## src/rtl/openddr_refresh_ctrl.sv

```systemverilog
// openddr_refresh_ctrl: periodic DRAM refresh sequencer with postponement and PREA/REF strobes
// Ports:
//   mck, mc_rst_b            controller clock, asynchronous active-low reset
//   cfg_ref_en, cfg_trefi    refresh enable, interval in mck cycles (0 disables)
//   cfg_trp, cfg_trfc        precharge-to-refresh and refresh-to-next-command waits
//   bus_busy, ref_gnt        scheduler traffic indication and bus grant
//   ref_req, ref_urgent      bus request, postponement limit nearly reached
//   ref_active               refresh owns the command bus
//   pre_all_cmd, ref_cmd     one-cycle PRECHARGE-ALL / REFRESH strobes
//   pending_cnt, ref_ovf     outstanding refreshes, sticky lost-tick flag
// Optional: OPENDDR_REF_STATS_EN adds stat_ref_cnt and stat_urgent_cnt.
module openddr_refresh_ctrl #(
  parameter int MAX_POSTPONE = 8,
  parameter int TREFI_W = 16,
  parameter int TRFC_W = 10,
  parameter int TRP_W = 8
) (
  input  logic               mck,
  input  logic               mc_rst_b,
  input  logic               cfg_ref_en,
  input  logic [TREFI_W-1:0] cfg_trefi,
  input  logic [TRP_W-1:0]   cfg_trp,
  input  logic [TRFC_W-1:0]  cfg_trfc,
  input  logic               bus_busy,
  input  logic               ref_gnt,
  output logic               ref_req,
  output logic               ref_urgent,
  output logic               ref_active,
  output logic               pre_all_cmd,
  output logic               ref_cmd,
  output logic [3:0]         pending_cnt,
`ifdef OPENDDR_REF_STATS_EN
  output logic [31:0]        stat_ref_cnt,
  output logic [15:0]        stat_urgent_cnt,
`endif
  output logic               ref_ovf
);
  localparam int WW = (TRFC_W > TRP_W) ? TRFC_W : TRP_W;
  localparam logic [3:0] MAXP = 4'(MAX_POSTPONE);
  typedef enum logic [2:0] {IDLE, REQ, PRE, WAIT_RP, REF, WAIT_RFC} state_t;
  state_t state_q, state_d;
  logic [TREFI_W-1:0] intv_q, intv_d;
  logic [WW-1:0] wcnt_q, wcnt_d;
  logic [3:0] pend_q, pend_d;
  logic ovf_q, ovf_d, req_q, req_d, act_q, act_d, pre_q, pre_d, refc_q, refc_d;
  logic ref_en, tick, inc, urgent, go, wdone;
  always_comb begin
    ref_en = cfg_ref_en && (cfg_trefi != '0);
    tick = ref_en && (intv_q == '0);
    intv_d = !ref_en ? '0 : tick ? cfg_trefi - TREFI_W'(1) : intv_q - TREFI_W'(1);
    // a tick coinciding with a refresh is never lost, even at saturation
    inc = tick && ((pend_q != MAXP) || refc_q);
    pend_d = pend_q + 4'(inc) - 4'(refc_q);
    ovf_d = ovf_q || (tick && (pend_q == MAXP) && !refc_q);
    urgent = pend_q >= (MAXP - 4'd1);
    go = (pend_q != '0) && (urgent || !bus_busy);
    // waits last max(cfg,1) cycles so gnt->ref_cmd is cfg_trp+2
    wdone = wcnt_q <= WW'(1);
    state_d = state_q;
    wcnt_d = (wcnt_q == '0) ? '0 : wcnt_q - WW'(1);
    case (state_q)
      IDLE:     state_d = (go && cfg_ref_en) ? REQ : IDLE;
      REQ:      state_d = !cfg_ref_en ? IDLE : ref_gnt ? PRE : REQ;
      PRE: begin
        state_d = WAIT_RP;
        wcnt_d = WW'(cfg_trp);
      end
      WAIT_RP:  state_d = wdone ? REF : WAIT_RP;
      REF: begin
        state_d = WAIT_RFC;
        wcnt_d = WW'(cfg_trfc);
      end
      WAIT_RFC: state_d = !wdone ? WAIT_RFC : go ? PRE : IDLE;
      default:  state_d = IDLE;
    endcase
    req_d = state_d == REQ;
    act_d = state_d inside {PRE, WAIT_RP, REF, WAIT_RFC};
    pre_d = state_d == PRE;
    refc_d = state_d == REF;
  end
  always_ff @(posedge mck or negedge mc_rst_b) begin
    if (!mc_rst_b) begin
      state_q <= IDLE;
      intv_q <= '0;
      wcnt_q <= '0;
      pend_q <= '0;
      ovf_q <= 1'b0;
      req_q <= 1'b0;
      act_q <= 1'b0;
      pre_q <= 1'b0;
      refc_q <= 1'b0;
    end else begin
      state_q <= state_d;
      intv_q <= intv_d;
      wcnt_q <= wcnt_d;
      pend_q <= pend_d;
      ovf_q <= ovf_d;
      req_q <= req_d;
      act_q <= act_d;
      pre_q <= pre_d;
      refc_q <= refc_d;
    end
  end
  assign ref_req = req_q;
  assign ref_urgent = urgent;
  assign ref_active = act_q;
  assign pre_all_cmd = pre_q;
  assign ref_cmd = refc_q;
  assign pending_cnt = pend_q;
  assign ref_ovf = ovf_q;
`ifdef OPENDDR_REF_STATS_EN
  logic [31:0] sref_q, sref_d;
  logic [15:0] surg_q, surg_d;
  always_comb begin
    sref_d = sref_q + 32'(refc_q);
    surg_d = surg_q + 16'((state_q == IDLE) && (state_d == REQ) && urgent);
  end
  always_ff @(posedge mck or negedge mc_rst_b) begin
    if (!mc_rst_b) begin
      sref_q <= '0;
      surg_q <= '0;
    end else begin
      sref_q <= sref_d;
      surg_q <= surg_d;
    end
  end
  assign stat_ref_cnt = sref_q;
  assign stat_urgent_cnt = surg_q;
`endif
endmodule

```

## config.mk

```make
export PLATFORM = ihp-sg13g2
export DESIGN_NAME = openddr_refresh_ctrl
export DESIGN_NICKNAME = d
export VERILOG_FILES = /design/src/rtl/openddr_refresh_ctrl.sv
export SDC_FILE = /design/constraint.sdc
export NUM_CORES = 1
export LEC_CHECK = 0
export BUFFER_PORTS_ARGS = -buffer_cell sg13g2_buf_2
export CAP_MARGIN = 20
export CORE_ASPECT_RATIO = 0.75
export CORE_UTILIZATION = 43
export DETAILED_ROUTE_END_ITERATION = 8
export PLACE_DENSITY_LB_ADDON = 0.05
export SLEW_MARGIN = 10
export SYNTH_ARGS = -nofsm -noshare
export SYNTH_HDL_FRONTEND = slang
export SYNTH_SLANG_ARGS = --single-unit
```

## constraint.sdc

```tcl
create_clock -name mck -period 1.5 [get_ports mck]
set_input_delay 0 -clock mck [delete_from_list [all_inputs] [get_ports mck]]
set_output_delay 0 -clock mck [all_outputs]
set_load 0.01 [all_outputs]
```

==> results of run 1 <==
==> per-layer routing <==
metal,share of wire,track usage,vias to the layer above,wire (µm)
Metal2,0.48,0.156,1063,4350
Metal3,0.51,0.131,22,4570
Metal4,0.0087,0,2,78
Metal5,0.0011,0,-,10
Metal1,-,-,1206,-
==> how the worst max path moves through the flow <==
stage / startpoint / slack [ns] / cells after the start / to
floorplan: intv_q[10]$_DFF_PN0_ / 0.22 / 7 / intv_q[14]$_DFF_PN0_
global placement: intv_q[10]$_DFF_PN0_ / 0.09 / 7 / intv_q[15]$_DFF_PN0_
detailed placement: intv_q[8]$_DFF_PN0_ / 0.07 / 6 / intv_q[14]$_DFF_PN0_
CTS: intv_q[8]$_DFF_PN0_ / 0.04 / 6 / intv_q[14]$_DFF_PN0_
global route: intv_q[8]$_DFF_PN0_ / 0.01 / 7 / intv_q[12]$_DFF_PN0_
finish: intv_q[8]$_DFF_PN0_ / 0.09 / 7 / intv_q[14]$_DFF_PN0_
==> logic make-up after synthesis <==
| logic type | share of synthesized area |
|---|---|
| simple gates | 0.293 |
| flops | 0.436 |
| compound gates | 0.172 |
| mux | 0.00425 |
| xor+xnor | 0.0510 |
| buf+inv | 0.0434 |
==> state kept, by name, indices dropped and copies added (netlist names) <==
name         cells
ref_cmd          1
ref_ovf          1
pending_cnt      4
ref_active       1
wcnt_q          10
state_q          3
ref_req          1
intv_q          16
pre_all_cmd      1
==> area by class of cell <==
cell class	instances	area share
Multi-Input combinational cell	216	0.440
Sequential cell	38	0.367
Timing Repair Buffer	83	0.149
Clock buffer	9	0.0257
Inverter	16	0.0172
Clock inverter	2	0.00214
==> power breakdown <==
group	switching, mW	internal (mW)
clock network	0.237	0.224
registers	0.158	1.64
logic	0.758	0.584
total	1.15	2.44
==> worst reg2reg max path: cells and delay by family, from the launching register on <==
kind	cells	stage delay, ns
and+or+nand+nor	6	0.99
DFF	1	0.21
buffers and inverters	1	0.12
==> synthesized netlist by cell type (5+ instances only) <==
master / instances / area, µm²
nand3_1: 7 / 63.5
a22oi_1: 12 / 130
nor2b_1: 9 / 81.6
nor4_1: 10 / 109
nor3_1: 12 / 109
xor2_1: 5 / 72.6
a21oi_1: 24 / 218
or2_1: 10 / 90.7
nand4_1: 9 / 98.0
nor2_1: 20 / 145
nand2_1: 13 / 94.3
nand2b_1: 5 / 45.4
dfrbpq_1: 38 / 1860
xnor2_1: 10 / 145
buf_1: 5 / 36.3
inv_1: 16 / 87.1
o21ai_1: 32 / 290
nor4_2: 5 / 109
==> metrics by stage <==
stage | utilization | power (mW) | hold slack [ns] | setup slack [ns]
after detailed placement | 0.503 | 3.07 | 0.186 | 0.0714
final | 0.532 | 3.60 | 0.0213 | 0.0875
after CTS | 0.527 | 3.55 | 0.0130 | 0.0387
after floorplan | - | 2.77 | 0.0933 | 0.218
after global placement | 0.503 | 3.07 | 0.189 | 0.0888
after global routing | 0.532 | 3.80 | 0.00824 | 0.0118
==> repair_timing <==
action	4_1_cts	5_1_grt
hold buffers	5	0
hold endpoints to repair	5	0
setup endpoints to repair	0	11
gates resized for setup	0	4
setup buffers	0	4
==> reports/metrics.yaml, run 1 <==
cells_and_area:
  drive_above_1_share: 0.203
  antenna_cells: 0
  final_common_cell: "buf_2"
  fin_area_um2: 5080
  syn2layout_area_growth_pct: 19.0
  register_area_um2: 1860
  nFillCells: 555
  fin_nets: 403
  final_cell_count_no_fill: 364
  layout_common_cells: "buf_2, dfrbpq_1, o21ai_1"
  multi_input_area_um2: 2230
timing:
  skew_ns: 0.00460
  min_period_over_period: 0.942
  drv_fanout: 0
  drv_slew: 0
  worst_slew_pin_slew_ns: 0.287
  hold_viol: 0
  rsz0062_at_grt: "no"
  max_clock_freq_ghz: 0.708
  slew_headroom: 0.886
  tns_ns: 0
  fin_crit_ns: 1.41
  setup_viol: 0
pwr:
  ir_drop_v: 0.00617
  cellPowerDensity_nw_per_um2: 708
  power_leakage_nw: 302
setup_path:
  r2r-start: "intv_q[8]$_DFF_PN0_"
  reg2reg_depth: 7
  critPathBufInv: 1
  r2r-end: "intv_q[14]$_DFF_PN0_"
  crit_chain: "nor4_2 -> and4_2 -> nand4_1 -> nand3_1 -> buf_4 -> or3_1 -> and3_1"
  rrSetupSlack_ns: 0.09
  crit_required_ns: 1.61
  worstSetupStartpointType: "flop"
  crit_path_max_fanout: 5
  path_delay_family: "simple AND/OR/NAND/NOR gates"
  cp_slowest_cell: "and4_2"
  max_stage_delay_ns: 0.26
  critPathArrivalTime_ns: 1.52
  crit_type: "reg -> reg"
  critPathCaptureType: "flop"
cts:
  cts_buffers: 9
  cts_root_buffer: "buf_4"
  insertion_delay_ns: 0.23
  cts_buffer_depth: 2
  cts_tree: "done"
  clkTransAtPathRegs_ns: 0.04
  cts_sinks: 38
  cts_max_level: 3
synth:
  synthesis.instances: 279
  synth_cell_types: 32
  ys_seq_area_frac: 0.436
  synthesis.area_um2: 4270
  ys_seq_elements: 38
  syn_nets: 318
  synth.avg_cell_area_um2: 15.3
  yosys_warnings: 1
  synth_ff_type: "dfrbpq_1"
global_route:
  grt_max_degree: 9
  antenna_found_initial: 0
  grt_pass1_wl_mm: 14.6
  grtUsageTotal: 0.0712
  globalRoute.totalOverflow: 0
  grt_pass1_vias: 2450
floorplanning:
  start_util: 0.447
  core_um2: 9540
  dieWidth_um: 150
  num_io_pins: 49
  die_y_um: 121
  die-area_um2: 18200
  row_count: 22
  nWellTaps: 0
route:
  vias: 2293
  drt_iter0_drc: 60
  viasPerCell: 6.30
  drt-total-wl_mm: 9.01
  dr.pass1.iters: 4
  wire_per_inst_um: 24.8
  detail-route-antenna-nets: 0
  drc: 0
placed_design:
  postPlaceCellArea_um2: 4800
  dpl.hpwl_mm: 7.13
  place_congestion: 0.523
  io_buffer_count: 48
  dp.cells: 344
job:
  drv_cap: 0
status:
  outcome: "finished, final reports clean"
hold_path:
  holdCritPathClass: "in -> async"
Power figures use the tool's default switching activity.
==> inputs of run 2 (changes only) <==
MAX_ROUTING_LAYER = Metal4   (was default)
clock period = 1.8 ns   (was 1.5 ns; I/O delays follow)
==> run 2 against run 1 <==
  * Critical path depth stayed put
  * Largest power group unchanged
  * Cell count is 4.4% lower
  * Sequential cell count is the same
  * Sequential share of layout area increased by 1.1 points
  * Non-clock buffer count fell by 16
  * Final area down 2.9%
  * Clock power fell by 18%
  * Clock-buffer cell count is the same
==> reports/metrics.yaml, run 2 (synthesis gave the netlist of run 1 again) <==
status:
  outcome: "finished, final reports clean"
timing:
  setup_viol: 0
  rsz0062_at_grt: "no"
  fin_crit_ns: 1.58
  hold_viol: 0
  min_period_over_period: 0.875
  skew_ns: 0.00688
  tns_ns: 0
  max_clock_freq_ghz: 0.635
  drv_fanout: 0
  slew_headroom: 0.866
  worst_slew_pin_slew_ns: 0.337
  drv_slew: 0
cts:
  cts_buffer_depth: 2
  cts_root_buffer: "buf_4"
  cts_sinks: 38
  postCtsSetupRepairBufs: 0
  cts_tree: "done"
  cts_buffers: 9
  postCtsHoldBufs: 5
  insertion_delay_ns: 0.23
  cts_max_level: 3
  clkTransAtPathRegs_ns: 0.04
  cts_resized: 0
setup_path:
  worstSetupStartpointType: "flop"
  path_delay_family: "simple AND/OR/NAND/NOR gates"
  cp_slowest_cell: "nor4_2"
  crit_type: "reg -> reg"
  max_stage_delay_ns: 0.31
  crit_chain: "nor4_2 -> nand2_2 -> nor2_2 -> buf_2 -> a21o_1 -> or3_1 -> and3_1"
  crit_path_max_fanout: 8
  critPathBufInv: 1
  critPathArrivalTime_ns: 1.68
  critPathCaptureType: "flop"
  crit_required_ns: 1.91
placed_design:
  dpl.hpwl_mm: 7.08
  io_buffer_count: 48
  postPlaceCellArea_um2: 4710
  place_congestion: 0.652
  dp.cells: 332
global_route:
  grt_max_degree: 9
  grt_pass1_wl_mm: 14.2
  globalRoute.totalOverflow: 0
  antenna_found_initial: 0
  grtUsageTotal: 0.0949
  grt_pass1_vias: 2472
cells_and_area:
  final_common_cell: "buf_2"
  largest_reg_flops: 16
  layout_common_cells: "buf_2, dfrbpq_1, o21ai_1"
  syn2layout_area_growth_pct: 15.6
  final_cell_count_no_fill: 348
  fin_area_um2: 4930
  antenna_cells: 0
  max_flop_register: "intv_q"
  nFillCells: 577
  drive_above_1_share: 0.198
  fin_nets: 387
route:
  drc: 0
  drt_iter0_drc: 133
  drt-total-wl_mm: 8.75
  viasPerCell: 6.58
  wire_per_inst_um: 25.2
  detail-route-antenna-nets: 0
  dr.pass1.iters: 5
  vias: 2290
floorplanning:
  row_count: 22
  core_um2: 9540
  nWellTaps: 0
  num_io_pins: 49
  die_y_um: 121
  start_util: 0.447
  dieWidth_um: 150
  die-area_um2: 18200
pwr:
  cellPowerDensity_nw_per_um2: 589
  ir_drop_v: 0.00576
  power_leakage_nw: 306
  power_mw: 2.90
job:
  drv_cap: 0
hold_path:
  holdCritPathClass: "in -> async"
-- run 2: changes by cell type in the layout (fill, tap and decap cells not counted) --
cell,delta
buf_1,-13
buf_4,-2
and4_1,+1
and4_2,-1
buf_2,-1
nor4_1,+1
nor4_2,-1
-- run 2: worst paths after layout --
check	slack, ns	endpoint	startpoint	cells after the start
hold / removal	0.01	ref_ovf$_DFF_PN0_	mc_rst_b	1
setup reg to reg	0.22	intv_q[14]$_DFF_PN0_	intv_q[0]$_DFF_PN0_	7
setup / recovery	0.22	intv_q[14]$_DFF_PN0_	intv_q[0]$_DFF_PN0_	7
min in group mck	0.03	wcnt_q[3]$_DFF_PN0_	cfg_trfc[3]	4
max in group asynchronous	1.27	state_q[0]$_DFF_PN0_	mc_rst_b	3
hold reg to reg	0.29	ref_ovf$_DFF_PN0_	ref_ovf$_DFF_PN0_	2
-- run 2: report_power, final --
| part | switching [mW] | total (mW) | internal [mW] |
|---|---|---|---|
| logic | 0.598 | 1.03 | 0.433 |
| registers | 0.132 | 1.50 | 1.36 |
| clock network | 0.191 | 0.378 | 0.186 |
-- run 2: layer usage --
metal | track usage | wire, µm | vias up
Metal1 | - | - | 1179
Metal2 | 0.144 | 4090 | 1051
Metal3 | 0.130 | 4500 | 60
Metal4 | 0 | 165 | 0
Metal5 | - | 0 | -
-- run 2: cell type report --
class,count,area [µm²],share of cell area
Sequential cell,38,1860,0.377
Multi-Input combinational cell,216,2220,0.450
Clock inverter,2,10.9,0.00221
Timing Repair Buffer,67,622,0.126
Clock buffer,9,131,0.0265
Inverter,16,87.1,0.0177
-- run 2: per-stage QoR --
step / setup slack, ns / util / hold slack (ns)
after global placement: 0.348 / 0.494 / 0.181
after CTS: 0.260 / 0.517 / 0.0110
after floorplan: 0.518 / - / 0.0933
final: 0.225 / 0.517 / 0.0144
after global routing: 0.110 / 0.517 / 0.00337
after detailed placement: 0.281 / 0.494 / 0.188
-- run 2: worst reg2reg max path, stage by stage (launching register included) --
cell	delay [ns]
dfrbpq_1	0.23
nor4_2	0.31
nand2_2	0.17
nor2_2	0.20
buf_2	0.17
a21o_1	0.15
or3_1	0.10
and3_1	0.12
==> inputs of run 3 (changes only) <==
RECOVER_POWER = 25   (was default)
==> run 3 against run 2 <==
  * Die area unchanged
  * Clock skew unchanged
  * Sequential cell count unchanged
  * Register-to-register slack about the same
  * Clock power about the same
  * Cell count unchanged
  * Sequential share of layout area about the same
  * Power about the same
  * Largest cell class unchanged
==> reports/metrics.yaml, run 3 (synthesis gave the netlist of run 1 again) <==
setup_path:
  cp_slowest_cell: "nor4_2"
  reg2reg_depth: 7
  crit_required_ns: 1.91
  crit_type: "reg -> reg"
  max_stage_delay_ns: 0.31
  critPathCaptureType: "flop"
  critPathArrivalTime_ns: 1.68
  worstSetupStartpointType: "flop"
  crit_chain: "nor4_2 -> nand2_2 -> nor2_2 -> buf_2 -> a21o_1 -> or3_1 -> and3_1"
  crit_path_max_fanout: 8
cts:
  cts_buffers: 9
  clkTransAtPathRegs_ns: 0.04
  postCtsSetupRepairBufs: 0
  cts_sinks: 38
  cts_max_level: 3
  cts_buffer_depth: 2
  cts_root_buffer: "buf_4"
  insertion_delay_ns: 0.23
  cts_tree: "done"
route:
  vias: 2290
  detail-route-antenna-nets: 0
  drt_iter0_drc: 133
  dr.pass1.iters: 5
  drc: 0
  wire_per_inst_um: 25.1
  drt-total-wl_mm: 8.75
  viasPerCell: 6.58
pwr:
  power_leakage_nw: 306
  cellPowerDensity_nw_per_um2: 589
  swShare: 0.317
  clockPowerShare: 0.130
  power.switching_uw: 921
  seqPwrFrac: 0.515
  comb_power_share: 0.355
  intPower_mw: 1.98
  ir_drop_v: 0.00576
hold_path:
  hold_depth: 4
  holdCritPathClass: "in -> reg"
timing:
  skew_ns: 0.00688
  min_period_over_period: 0.875
  worst_slew_pin_slew_ns: 0.337
  drv_slew: 0
  setup_ws_ns: 0.225
  drv_fanout: 0
  setup_viol: 0
  fin_crit_ns: 1.58
  max_clock_freq_ghz: 0.635
  tns_ns: 0
  hold_viol: 0
  rsz0062_at_grt: "no"
  whs_ns: 0.0322
  slew_headroom: 0.866
floorplanning:
  start_util: 0.447
  num_io_pins: 49
  nWellTaps: 0
  dieWidth_um: 150
  die_y_um: 121
  core_um2: 9540
  die-area_um2: 18200
  row_count: 22
cells_and_area:
  drive_above_1_share: 0.195
  final_common_cell: "buf_2"
  largest_reg_flops: 16
  antenna_cells: 0
  syn2layout_area_growth_pct: 15.6
  fin_nets: 387
  fin_util: 0.517
  max_flop_register: "intv_q"
  layout_common_cells: "buf_2, dfrbpq_1, o21ai_1"
global_route:
  antenna_found_initial: 0
  grtUsageTotal: 0.0949
  grt_max_degree: 9
  grt_pass1_wl_mm: 14.2
  globalRoute.totalOverflow: 0
  grt_pass1_vias: 2472
status:
  outcome: "finished, final reports clean"
placed_design:
  preCtsSetupSlack_ns: 0.281
  place_congestion: 0.652
  dpl.hpwl_mm: 7.08
  io_buffer_count: 48
job:
  drv_cap: 0
run 3: cell count changes in the layout (fill, tap and decap cells not counted):
cell   before  now
buf_1      12   13
buf_2      50   49
run 3: final timing paths:
check	startpoint	slack [ns]	end
max in group asynchronous	mc_rst_b	1.19	state_q[0]$_DFF_PN0_
min in group asynchronous	mc_rst_b	0.09	ref_ovf$_DFF_PN0_
max reg2reg	intv_q[0]$_DFF_PN0_	0.22	intv_q[14]$_DFF_PN0_
max	intv_q[0]$_DFF_PN0_	0.22	intv_q[14]$_DFF_PN0_
min reg2reg	ref_ovf$_DFF_PN0_	0.29	ref_ovf$_DFF_PN0_
min	cfg_trfc[3]	0.03	wcnt_q[3]$_DFF_PN0_
run 3: through the flow:
| step | power (mW) | cell area [µm²] | instances |
|---|---|---|---|
| after global routing | 3.08 | 4930 | 348 |
| after CTS | 2.91 | 4930 | 348 |
| after floorplan | 2.31 | 4270 | 279 |
| after detailed placement | 2.52 | 4710 | 332 |
| after global placement | 2.52 | 4710 | 332 |
| final | 2.90 | 4930 | 348 |
run 3: area by class of cell:
| cell class | count | area [µm²] |
|---|---|---|
| flip-flops and latches | 38 | 1860 |
| inverters | 16 | 87.1 |
| clock buffers | 9 | 131 |
| clock inverters | 2 | 10.9 |
| repair buffers | 67 | 621 |
| multi-input cells | 216 | 2220 |
| fillers | 577 | 4610 |
run 3: repair_timing:
item                                   CTS  global route
endpoints found under the hold margin    5             0
hold buffers                             5             0
resized for setup                        0             0
run 3: power groups by stage:
stage | registers [mW] | clock network [mW] | logic [mW]
2_1_floorplan | 1.48 | 0 | 0.825
3_3_place_gp | 1.51 | 0 | 1.01
3_5_place_dp | 1.51 | 0 | 1.01
4_1_cts | 1.50 | 0.389 | 1.02
6_report | 1.50 | 0.378 | 1.03
5_1_grt | 1.52 | 0.422 | 1.15
run 3: critical path: cells and delay by family, from the launching register on:
| family | cells | cell delay [ns] |
|---|---|---|
| AO/OA/AOI/OAI | 1 | 0.15 |
| AND/OR/NAND/NOR | 5 | 0.90 |
| buffers and inverters | 1 | 0.17 |
| flip-flops | 1 | 0.23 |
run 3: layer usage:
metal | GRT usage | wire length, µm | up-vias
Metal1 | - | - | 1179
Metal2 | 0.144 | 4090 | 1051
Metal3 | 0.130 | 4500 | 60
Metal4 | 0 | 165 | 0
Metal5 | - | 0 | -
